**src/rtl/hazard_ctrl.sv**
```systemverilog
// Pipeline hazard sequencer: Stall*/Flush* are 0-cycle combinational from state and inputs, and the pipeline freezes while data memory is busy.
// Branch flushes that arrive during a wait are replayed in REDIRECT. HAZARD_CTRL_PERF_EN enables the saturating perf counters.
module hazard_ctrl #(
    parameter int REG_ADDR_WIDTH = 5,
    parameter int TIMEOUT_CYCLES = 64,
    parameter int CNT_WIDTH      = 32
) (
    input  logic                      clk,
    input  logic                      rst_n,
    input  logic [REG_ADDR_WIDTH-1:0] Rs1D,
    input  logic [REG_ADDR_WIDTH-1:0] Rs2D,
    input  logic [REG_ADDR_WIDTH-1:0] RdE,
    input  logic                      LoadE,
    input  logic                      PCSrcE,
    input  logic                      MemReqM,
    input  logic                      MemReadyM,
    output logic                      StallF,
    output logic                      StallD,
    output logic                      StallE,
    output logic                      StallM,
    output logic                      FlushD,
    output logic                      FlushE,
    output logic                      FlushW,
    output logic                      TimeoutErr,
    output logic [1:0]                StateO,
    output logic [CNT_WIDTH-1:0]      StallCycles,
    output logic [CNT_WIDTH-1:0]      FlushCount
);
    localparam int WC_W = $clog2(TIMEOUT_CYCLES);

    typedef enum logic [1:0] {
        ST_RUN      = 2'd0,
        ST_MEM_WAIT = 2'd1,
        ST_REDIRECT = 2'd2
    } state_e;

    state_e            state_q, state_d;
    logic [WC_W-1:0]   wait_cnt_q, wait_cnt_d;
    logic              pend_flush_q, pend_flush_d;
    logic              timeout_err_q, timeout_err_d;

    logic load_use, mem_wait, timeout_hit;
    logic sf, sd, se, sm, fd, fe, fw;

    assign load_use    = LoadE && (RdE != '0) && ((RdE == Rs1D) || (RdE == Rs2D));
    assign mem_wait    = MemReqM && !MemReadyM;
    assign timeout_hit = (state_q == ST_MEM_WAIT) && !MemReadyM &&
                         (wait_cnt_q == WC_W'(TIMEOUT_CYCLES - 1));

    always_ff @(posedge clk or negedge rst_n) begin
        if (!rst_n) begin
            state_q       <= ST_RUN;
            wait_cnt_q    <= '0;
            pend_flush_q  <= 1'b0;
            timeout_err_q <= 1'b0;
        end else begin
            state_q       <= state_d;
            wait_cnt_q    <= wait_cnt_d;
            pend_flush_q  <= pend_flush_d;
            timeout_err_q <= timeout_err_d;
        end
    end

    always_comb begin
        state_d       = ST_RUN;
        wait_cnt_d    = wait_cnt_q;
        pend_flush_d  = 1'b0;
        timeout_err_d = timeout_err_q;
        case (state_q)
            ST_RUN: begin
                if (mem_wait) begin
                    state_d      = ST_MEM_WAIT;
                    wait_cnt_d   = '0;
                    pend_flush_d = PCSrcE;
                end
            end
            ST_MEM_WAIT: begin
                if (MemReadyM) begin
                    // a branch on the completing cycle still needs its redirect
                    state_d = (pend_flush_q || PCSrcE) ? ST_REDIRECT : ST_RUN;
                end else if (timeout_hit) begin
                    timeout_err_d = 1'b1;
                end else begin
                    state_d      = ST_MEM_WAIT;
                    wait_cnt_d   = wait_cnt_q + WC_W'(1);
                    pend_flush_d = pend_flush_q || PCSrcE;
                end
            end
            ST_REDIRECT: begin
                state_d = ST_RUN;
            end
            default: begin
                state_d = ST_RUN;
            end
        endcase
    end

    always_comb begin
        sf = 1'b0; sd = 1'b0; se = 1'b0; sm = 1'b0;
        fd = 1'b0; fe = 1'b0; fw = 1'b0;
        case (state_q)
            ST_RUN: begin
                if (mem_wait) begin
                    {sf, sd, se, sm, fw} = 5'b11111;
                end else if (PCSrcE) begin
                    fd = 1'b1;
                    fe = 1'b1;
                end else if (load_use) begin
                    sf = 1'b1;
                    sd = 1'b1;
                    fe = 1'b1;
                end
            end
            ST_MEM_WAIT: begin
                if (timeout_hit) begin
                    fd = 1'b1;
                    fe = 1'b1;
                end else if (!MemReadyM) begin
                    {sf, sd, se, sm, fw} = 5'b11111;
                end
            end
            ST_REDIRECT: begin
                fd = 1'b1;
                fe = 1'b1;
            end
            default: begin
                sf = 1'b0;
            end
        endcase
    end

    // outputs are forced quiet while reset is held, whatever the inputs do
    assign StallF     = sf && rst_n;
    assign StallD     = sd && rst_n;
    assign StallE     = se && rst_n;
    assign StallM     = sm && rst_n;
    assign FlushD     = fd && rst_n;
    assign FlushE     = fe && rst_n;
    assign FlushW     = fw && rst_n;
    assign TimeoutErr = timeout_err_q;
    assign StateO     = state_q;

`ifdef HAZARD_CTRL_PERF_EN
    logic [CNT_WIDTH-1:0] stall_cnt_q, flush_cnt_q;

    always_ff @(posedge clk or negedge rst_n) begin
        if (!rst_n) begin
            stall_cnt_q <= '0;
            flush_cnt_q <= '0;
        end else begin
            if (StallF && !(&stall_cnt_q)) stall_cnt_q <= stall_cnt_q + CNT_WIDTH'(1);
            if (FlushE && !(&flush_cnt_q)) flush_cnt_q <= flush_cnt_q + CNT_WIDTH'(1);
        end
    end

    assign StallCycles = stall_cnt_q;
    assign FlushCount  = flush_cnt_q;
`else
    assign StallCycles = '0;
    assign FlushCount  = '0;
`endif

endmodule

```
**config.mk**
```make
export PLATFORM = asap7
export DESIGN_NAME = hazard_ctrl
export DESIGN_NICKNAME = d
export VERILOG_FILES = /design/src/rtl/hazard_ctrl.sv
export SDC_FILE = /design/constraint.sdc
export NUM_CORES = 1
export LEC_CHECK = 0
export CAP_MARGIN = 10
export CORE_MARGIN = 1
export CORE_UTILIZATION = 52
export CORNER = TC
export CTS_CLUSTER_DIAMETER = 15
export CTS_CLUSTER_SIZE = 30
export DETAILED_ROUTE_END_ITERATION = 6
export DONT_BUFFER_PORTS = 1
export PLACE_DENSITY = 0.79
export SLEW_MARGIN = 20
export SYNTH_ARGS = -nofsm -noshare
export SYNTH_HDL_FRONTEND = slang
export SYNTH_SLANG_ARGS = --single-unit
```
**constraint.sdc**
```tcl
# times in ps, capacitances in fF
create_clock -name clk -period 390 [get_ports clk]
set_input_delay 39 -clock clk [delete_from_list [all_inputs] [get_ports clk]]
set_output_delay 39 -clock clk [all_outputs]
set_load 3 [all_outputs]
```
; Word-level counts from Yosys, hierarchy flattened
; Index checks and enable logic that the tools add are counted.
[word_totals]
input_bits = 21
wordCells = 59
register_bits = 10
[classes]
add_sub_neg = 1
reduce_logical = 17
eq_ne = 8
bitwise = 1
muxes = 28
[op_table]
columns = cell, count
row1 = 6-bit two-way mux, 3
row2 = 1-bit two-way mux, 16
row3 = 6-bit one-hot mux with 2 select lines, 1
row4 = 5-bit == test, 2
row5 = 1-bit logical AND, 9
row6 = 6-bit by 1-bit adder with 6-bit output (second input constant), 1
row7 = 6-bit == test (second input constant), 1
row8 = 2-bit != test (second input constant), 3
row9 = 1-bit one-hot mux with 2 select lines, 3
row10 = 1-bit one-hot mux with 3 select lines, 2
row11 = 5-bit nonzero test, 1
row12 = 2-bit two-way mux, 2
row13 = 2-bit one-hot mux with 2 select lines, 1
row14 = 4-bit AND reduction, 1
row15 = 3-bit AND reduction, 1
row16 = 2-bit by 1-bit == test with 1-bit output (second input constant), 1
row17 = 2-bit == test (second input constant), 1
row18 = 2-bit logical NOT, 1
row19 = 1-bit logical OR, 2
row20 = 2-bit nonzero test, 1
row21 = 1-bit logical NOT, 1
row22 = 1-bit NOT, 1

; Depth between registers and ports, before layout
; Gate-level depths: netlist of the first run.
[logic_depth]
word_depth = 8
depth_mapped = 8
mapped_depth_nobuf = 5

; Least setup slack after synthesis of the first run
; Ideal clock, no wire load.
[synth_timing]
path_type = reg-to-output
from = reg wait_cnt_q[0]
to = out StallF
required_ps = 351.0
setup_slack_ps = 80.7
path_stages_with_launch = 9
t_arrival_ps = 270.3
n_path_buf = 3
path_cell_list = DFFASRHQNx1 -> BUFx6f -> OR4x1 -> OR3x1 -> AO21x1 -> BUFx6f -> AND2x4 -> OR2x6 -> BUFx2
[synth_via]
elab_chain_cells = 5
[synth_rtl]
columns = element, line_no
row1 = from (decl), 38  ; logic [WC_W-1:0] wait_cnt_q, wait_cnt_d;
row2 = from (signal assigned), 58  ; wait_cnt_q <= wait_cnt_d;
row3 = 6-bit == test, 48  ; (wait_cnt_q == WC_W'(TIMEOUT_CYCLES - 1));
row4 = 1-bit logical AND, 47  ; assign timeout_hit = (state_q == ST_MEM_WAIT) && !MemReadyM &&
row5 = 1-bit two-way mux, n/a
row6 = 1-bit one-hot mux with 2 select lines, n/a
row7 = 1-bit logical AND, n/a
row8 = to (decl), 17  ; output logic StallF,
; No other way between the ends.

; Worst setup path in the final report of the first run
; Ends and elaborated chain as after synthesis.

==> flow_metrics.env, run 1 <==
export IMPL_rr_endpoint="wait_cnt_q[1]$_DFFE_PN0P_"
export IMPL_grt_overflow_total=0
export IMPL_cts_sinks=10
export IMPL_yosys_register_bits=10
export IMPL_worstSetupEndpointType="output port"
export IMPL_critical_path_class="reg -> out"
export IMPL_dpl_worst_slack_ps=64.4
export IMPL_grtUsageTotal=0.0594
export IMPL_hold_end="pend_flush_q$_DFF_PN0_"
export IMPL_post_cts_setup_buffers=0
export IMPL_place_hpwl_um=249
export IMPL_yosys_most_used_dff="DFFASRHQNx1"
export IMPL_antenna_cells=0
export IMPL_setup_viol=0
export IMPL_synthCells=146
export IMPL_synth_area_um2=15.7
export IMPL_dr_pass1_iters=2
export IMPL_worstMarginPinSlew_ps=72.6
export IMPL_syn_avg_cell_area_um2=0.107
export IMPL_reg2regPathDepth=5
export IMPL_worstPathArrival_ps=333
export IMPL_drt_antenna_violating_nets=0
export IMPL_worstHoldPathCells=1
export IMPL_cts_tree="done"
export IMPL_cts_root_buffer="BUFx2"
export IMPL_relSlewSlack=0.773
export IMPL_rsz0062_at_grt="no"
export IMPL_place_gp_congestion=0.514
export IMPL_status="finished clean"
export IMPL_final_period_utilization=0.953
export IMPL_hold_start="PCSrcE"
export IMPL_required_ps=351
export IMPL_rr_startpoint="wait_cnt_q[0]$_DFFE_PN0P_"
export IMPL_num_vias=971
export IMPL_rows=20
export IMPL_path_max_fanout=8
export IMPL_reg2reg_slack_ps=106
export IMPL_initial_core_util=0.532
export IMPL_setup_slack_ps=18.4
export IMPL_clock_skew_ps=2.11
export IMPL_wire_per_inst_um=1.44
export IMPL_clkLatencyLatePin_ps=38
export IMPL_cts_buffers=3
export IMPL_die_w_um=7.49
export IMPL_ir_worst_vdd_mv=3.41
export IMPL_wl_um=279
export IMPL_p_leak_nw=7.85
export IMPL_max_freq_mhz=2690
export IMPL_clk_pin_slew_worst_paths_ps=17
export IMPL_grt_max_degree=11
export IMPL_grt_pass1_vias=1048
export IMPL_syn2layout_area_growth_pct=-3.17
export IMPL_nets=177
export IMPL_hold_viol_final=0
export IMPL_cts_buffer_depth=2
export IMPL_drv_slew=0
export IMPL_ys_async_sr_fraction=1.00
export IMPL_yosys_warnings=1
export IMPL_setup_tns_ps=0
export IMPL_yosysUniqueCellTypes=25
export IMPL_drtIter0Drc=18
export IMPL_fin_crit_ps=372
export IMPL_grt_pass1_wl_um=434
export IMPL_cts_htree_levels=1
export IMPL_synthTopCellsByArea="BUFx2, DFFASRHQNx1, XNOR2x2"
export IMPL_dieArea_um2=56.1
export IMPL_finish_instance_area_um2=15.2
export IMPL_io_buffers=0
export IMPL_yosys_area_top_type="BUFx2"
export IMPL_drive_above_1_share=0.175
export IMPL_pin_count=95
export IMPL_yosysSeqAreaShare=0.242
export IMPL_drc=0
export IMPL_coreArea_um2=29.5
export IMPL_placed_area_um2=14.8
export IMPL_yosys_top_cells_count="BUFx2, DFFASRHQNx1, XNOR2x2"
export IMPL_cp_start_kind="flip-flop"
export IMPL_die_y_um=7.49
export IMPL_synth_most_common_cell="BUFx2"
export IMPL_powerDensity_nw_per_um2=5600
export IMPL_hold_class="in -> reg"
export IMPL_maxCapViolations=0
export IMPL_yosysTopAreaCellShare=0.312
export IMPL_viasPerCell=5.01
==> registers in the layout (all words and copies together), names as in the netlist <==
name / count
StateO: 2
wait_cnt_q: 6
pend_flush_q: 1
TimeoutErr: 1
==> layout make-up <==
cell class | count | area, µm²
tie | 74 | 3.24
tap | 40 | 1.17
clock buffer | 3 | 0.219
inverter | 8 | 0.350
multi-input combinational | 57 | 6.27
fill | 165 | 14.3
timing repair buffer | 2 | 0.146
sequential | 10 | 3.79
==> power by group <==
group / switching [mW] / total (mW) / internal, mW
registers: 0.00563 / 0.0308 / 0.0251
logic: 0.0253 / 0.0374 / 0.0122
clock network: 0.00890 / 0.0168 / 0.00790
==> routing by layer <==
metal  wire length [µm]  vias up  part of all wire  track usage
M4                   57       46              0.20       0.0522
M2                   75      462              0.27       0.0948
M5                   40        0              0.14       0.0585
M1                    -      344                 -            -
M7                    0        -                 0            0
M6                    0        0                 0            0
M3                  106      119              0.38       0.0957
==> stage by stage <==
stage	util	power, mW	hold slack [ps]	instances
2_1_floorplan	-	0.0802	17.8	218
3_3_place_gp	0.503	0.0663	18.0	189
3_5_place_dp	0.503	0.0669	18.0	189
4_1_cts	0.515	0.0848	2.86	194
5_1_grt	0.515	0.0882	1.13	194
6_report	0.515	0.0850	3.69	194
==> cells in the final DEF (no fill, tap or decap), drive strengths merged <==
master	n
OR3	7
TIELO	64
OA21	3
AND3	2
AND4	1
AND2	2
AO32	1
OAI21	1
AOI21	4
AO21	5
XNOR2	10
AND5	3
INV	8
OA211	1
OR5	1
NAND2	5
NOR2	5
OR4	1
OR2	5
BUF	5
TIEHI	10
DFFASRHQN	10
==> logic make-up (layout without fill, tap and decap cells) <==
family          Yosys count  in the layout  synth area share
compound gates           15             15            0.0995
xor+xnor                 10             10             0.102
simple gates             32             32             0.198
other cells               2             74           0.00558
buf+inv                  77             13             0.353
flops                    10             10             0.242
==> how the worst max path moves through the flow <==
stage,startpoint,end,cells after the start
2_1_floorplan,wait_cnt_q[0]$_DFFE_PN0P_,StallF,8
5_1_grt,wait_cnt_q[0]$_DFFE_PN0P_,StallD,5
4_1_cts,wait_cnt_q[0]$_DFFE_PN0P_,StallF,5
3_5_place_dp,wait_cnt_q[0]$_DFFE_PN0P_,StallF,5
3_3_place_gp,wait_cnt_q[0]$_DFFE_PN0P_,StallF,5
6_report,wait_cnt_q[0]$_DFFE_PN0P_,StallF,5
==> repair_timing <==
item,in CTS,in global routing
hold endpoints to repair,10,0
hold buffers,2,0
gates resized for setup,0,0
==> critical path, stage by stage, from the launching register on <==
cell and delay, ps:
DFFASRHQNx1 86, OR4x1 45, OR3x1 37, AO21x1 48
AND2x4 40, OR2x6 34
No activity file was read; power rests on OpenSTA's default activity.
==> run 2, diff against run 1 <==
clock period = 435 ps   (was 390 ps; I/O delays follow)
==> flow_metrics.env, run 2 (synthesis gave the netlist of run 1 again) <==
export IMPL_drtIter0Drc=5
export IMPL_dr_wl_m3_um=98
export IMPL_setup_viol=0
export IMPL_status="finished clean"
export IMPL_cts_tree="done"
export IMPL_syn2layout_area_growth_pct=-3.63
export IMPL_nets=176
export IMPL_final_period_utilization=0.856
export IMPL_dr_max_layer_used="M5"
export IMPL_dr_pass1_iters=2
export IMPL_cts_sinks=10
export IMPL_required_ps=392
export IMPL_wl_m2_um=70
export IMPL_pin_count=95
export IMPL_max_freq_mhz=2680
export IMPL_place_inst=189
export IMPL_p_leak_nw=7.78
export IMPL_grt_overflow_total=0
export IMPL_clk_pin_slew_worst_paths_ps=17
export IMPL_num_vias=949
export IMPL_fin_crit_ps=372
export IMPL_die_y_um=7.49
export IMPL_post_cts_resized=0
export IMPL_coreArea_um2=29.5
export IMPL_largest_reg_flops=6
export IMPL_io_buffers=0
export IMPL_whs_ps=1.90
export IMPL_maxCapViolations=0
export IMPL_final_cells=193
export IMPL_worstMarginPinSlew_ps=70.7
export IMPL_place_gp_congestion=0.514
export IMPL_grt_max_degree=11
export IMPL_worstSetupEndpointType="output port"
export IMPL_wl_um=272
export IMPL_wire_per_inst_um=1.41
export IMPL_wl_m4_um=62
export IMPL_path_max_fanout=8
export IMPL_dieArea_um2=56.1
export IMPL_cp_start_kind="flip-flop"
export IMPL_reg2reg_slack_ps=155
export IMPL_critical_path_class="reg -> out"
export IMPL_ir_worst_vdd_mv=2.74
export IMPL_cts_buffer_depth=2
export IMPL_clkLatencyLatePin_ps=38
export IMPL_initial_core_util=0.532
export IMPL_place_hpwl_um=247
export IMPL_drt_antenna_violating_nets=0
export IMPL_relSlewSlack=0.779
export IMPL_antenna_cells=0
export IMPL_clock_skew_ps=2.30
export IMPL_grtUsageTotal=0.0563
export IMPL_rows=20
export IMPL_die_w_um=7.49
export IMPL_fill_cells=163
export IMPL_cts_root_buffer="BUFx2"
export IMPL_hold_viol_final=0
export IMPL_grt_pass1_vias=1011
export IMPL_powerDensity_nw_per_um2=5000
export IMPL_drive_above_1_share=0.170
export IMPL_holdBufCountCts=1
export IMPL_top_register="wait_cnt_q"
export IMPL_grt_pass1_wl_um=416
export IMPL_viasPerCell=4.92
export IMPL_hold_class="in -> async"
export IMPL_rsz0062_at_grt="no"
export IMPL_cts_htree_levels=1
export IMPL_drc=0
export IMPL_cts_buffers=3
export IMPL_worstPathArrival_ps=329
export IMPL_layout_common_cells="TIELOx1, DFFASRHQNx1, TIEHIx1, XNOR2x2, INVx1"
export IMPL_post_cts_setup_buffers=0
export IMPL_drv_slew=0
export IMPL_layout_commonest_cell="TIELOx1"
export IMPL_setup_tns_ps=0
==> run 2: per-layer routing <==
layer,global-route usage,vias up
M1,-,342
M2,0.0857,445
M3,0.0858,116
M4,0.0595,46
M5,0.0570,0
M6,0,0
M7,0,-
==> run 2: report_power, final <==
part           internal, mW  total [mW]  leakage (nW)  switching [mW]
Clock               0.00708      0.0150         0.205         0.00790
Sequential           0.0225      0.0274          1.52         0.00484
Combinational        0.0108      0.0332          6.05          0.0224
==> run 2: layout make-up <==
class / instances / area [µm²] / area share
Inverter: 8 / 0.350 / 0.0232
Clock buffer: 3 / 0.219 / 0.0145
Tie cell: 74 / 3.24 / 0.214
Multi-Input combinational cell: 57 / 6.27 / 0.415
Sequential cell: 10 / 3.79 / 0.251
Timing Repair Buffer: 1 / 0.0729 / 0.00483
Tap cell: 40 / 1.17 / 0.0772
==> run 2: stage by stage <==
| stage | cell area, µm² | worst slack [ps] | power [mW] | util |
|---|---|---|---|---|
| CTS | 15.1 | 62.7 | 0.0755 | 0.513 |
| finish | 15.1 | 62.6 | 0.0756 | 0.513 |
| floorplan | 18.8 | 121 | 0.0719 | - |
| global placement | 14.8 | 112 | 0.0595 | 0.503 |
| detailed placement | 14.8 | 108 | 0.0598 | 0.503 |
| global route | 15.1 | 53.9 | 0.0785 | 0.513 |
==> run 2: worst paths after layout <==
path | from | to | cells past startpoint
max | wait_cnt_q[0]$_DFFE_PN0P_ | StallF | 5
min | rst_n | TimeoutErr$_DFFE_PN0P_ | 1
max reg2reg | wait_cnt_q[0]$_DFFE_PN0P_ | wait_cnt_q[1]$_DFFE_PN0P_ | 5
min reg2reg | wait_cnt_q[5]$_DFFE_PN0P_ | wait_cnt_q[5]$_DFFE_PN0P_ | 1
max in group asynchronous | rst_n | StateO[0]$_DFF_PN0_ | 1
min in group clk | PCSrcE | pend_flush_q$_DFF_PN0_ | 1
==> run 2: critical path, stage by stage (launching register included) <==
cell and delay [ps]:
DFFASRHQNx1 85, OR4x1 45, OR3x1 37, AO21x1 48, AND2x4 40, OR2x6 34
==> run 3, diff against run 2 <==
CELL_PAD_IN_SITES_DETAIL_PLACEMENT = 1   (was default)
CELL_PAD_IN_SITES_GLOBAL_PLACEMENT = 2   (was default)
CORE_MARGIN = default   (was 1)
CORE_UTILIZATION = 35   (was 52)
PLACE_DENSITY = 0.95   (was 0.79)
==> flow_metrics.env, run 3 (synthesis gave the netlist of run 1 again) <==
export IMPL_place_hpwl_um=291
export IMPL_place_inst=197
export IMPL_cts_root_buffer="BUFx2"
export IMPL_rows=24
export IMPL_worstSetupEndpointType="output port"
export IMPL_coreArea_um2=43.0
export IMPL_place_gp_congestion=0.516
export IMPL_grt_pass1_wl_um=508
export IMPL_layout_commonest_cell="TIELOx1"
export IMPL_dr_wl_m3_um=146
export IMPL_grt_pass1_vias=1082
export IMPL_rsz0062_at_grt="no"
export IMPL_wl_m4_um=50
export IMPL_clock_skew_ps=2.44
export IMPL_cp_start_kind="flip-flop"
export IMPL_hold_viol_final=0
export IMPL_p_leak_nw=8.09
export IMPL_critical_path_class="reg -> out"
export IMPL_dieArea_um2=75.5
export IMPL_drv_slew=0
export IMPL_drive_above_1_share=0.181
export IMPL_final_cells=203
export IMPL_layout_common_cells="TIELOx1, DFFASRHQNx1, TIEHIx1, XNOR2x2, INVx1"
export IMPL_relSlewSlack=0.770
export IMPL_drt_antenna_violating_nets=0
export IMPL_cts_buffers=3
export IMPL_crit_slowest_cell="DFFASRHQNx1"
export IMPL_path_max_fanout=8
export IMPL_cts_tree="done"
export IMPL_max_stage_delay_ps=85
export IMPL_grt_overflow_total=0
export IMPL_nets=177
export IMPL_hold_class="in -> reg"
export IMPL_die_y_um=8.69
export IMPL_clkLatencyLatePin_ps=39
export IMPL_cts_sinks=10
export IMPL_io_buffers=0
export IMPL_required_ps=392
export IMPL_status="finished clean"
export IMPL_dr_max_layer_used="M5"
export IMPL_drc=0
export IMPL_top_register="wait_cnt_q"
export IMPL_syn2layout_area_growth_pct=-0.561
export IMPL_antenna_cells=0
export IMPL_grt_max_degree=11
export IMPL_viasPerCell=4.82
export IMPL_grtUsageTotal=0.0540
export IMPL_setup_tns_ps=0
export IMPL_worstPathArrival_ps=332
export IMPL_finish_instance_area_um2=15.6
export IMPL_setup_viol=0
export IMPL_worstMarginPinSlew_ps=73.6
export IMPL_path_cells="OR4x1 > OR3x1 > AO21x1 > AND2x4 > OR2x6"
export IMPL_max_freq_mhz=2660
export IMPL_clk_pin_slew_worst_paths_ps=19
export IMPL_final_period_utilization=0.863
export IMPL_die_w_um=8.69
export IMPL_powerDensity_nw_per_um2=5440
export IMPL_largest_reg_flops=6
export IMPL_cts_buffer_depth=2
export IMPL_ir_worst_vdd_mv=0.970
export IMPL_wl_um=333
export IMPL_wire_per_inst_um=1.64
export IMPL_cts_htree_levels=1
export IMPL_pin_count=95
export IMPL_fill_cells=316
export IMPL_initial_core_util=0.364
export IMPL_placed_area_um2=15.0
export IMPL_fin_crit_ps=376
export IMPL_whs_ps=6.55
export IMPL_drtIter0Drc=4
export IMPL_maxCapViolations=0
export IMPL_wl_m2_um=90
export IMPL_dr_pass1_iters=2
export IMPL_num_vias=979
export IMPL_totalPowerFinal_uw=84.8
[run 3: cell count changes in the layout (fill, tap and decap cells not counted), sizes merged]
| cell | change |
|---|---|
| BUF | +2 |
[run 3: worst paths after layout]
check	startpoint	to	slack (ps)	depth (start not counted)
min reg2reg	wait_cnt_q[5]$_DFFE_PN0P_	wait_cnt_q[5]$_DFFE_PN0P_	58	1
max	wait_cnt_q[0]$_DFFE_PN0P_	StallD	59	5
max reg2reg	wait_cnt_q[0]$_DFFE_PN0P_	wait_cnt_q[1]$_DFFE_PN0P_	153	5
min	PCSrcE	pend_flush_q$_DFF_PN0_	7	1
max in group asynchronous	rst_n	pend_flush_q$_DFF_PN0_	403	2
min in group asynchronous	rst_n	wait_cnt_q[2]$_DFFE_PN0P_	17	2
[run 3: timing repair]
action,CTS,global route
endpoints found under the hold margin,10,0
hold buffers,2,0
setup buffers,0,0
gates resized for setup,0,0
[run 3: metal layers]
metal  vias up  track usage
M1         345            -
M2         461       0.0840
M3         117       0.0992
M4          56       0.0411
M5           0       0.0452
M6           0            0
M7           -            0
[run 3: power by group]
group | internal, mW | switching [mW] | leakage, nW | total (mW)
sequential | 0.0225 | 0.00491 | 1.52 | 0.0274
clock | 0.0147 | 0.00889 | 0.443 | 0.0236
combinational | 0.0109 | 0.0229 | 6.12 | 0.0338
[run 3: layout make-up]
class / instances / area [µm²] / area share
Multi-Input combinational cell: 57 / 6.27 / 0.402
Sequential cell: 10 / 3.79 / 0.243
Tie cell: 74 / 3.24 / 0.208
Tap cell: 48 / 1.40 / 0.0898
Clock buffer: 4 / 0.394 / 0.0253
Inverter: 8 / 0.350 / 0.0225
Timing Repair Buffer: 2 / 0.146 / 0.00935
[run 3: worst max-delay path, delay by kind of cell, from the launching register on]
kind | cells | cell delay (ps)
flops | 1 | 85
compound gates | 1 | 49
simple gates | 4 | 156
[run 3: metrics by stage]
stage	util	setup slack, ps
finish	0.362	59.4
global route	0.362	48.6
CTS	0.362	58.3
detailed placement	0.350	106
global placement	0.350	112
floorplan	-	121
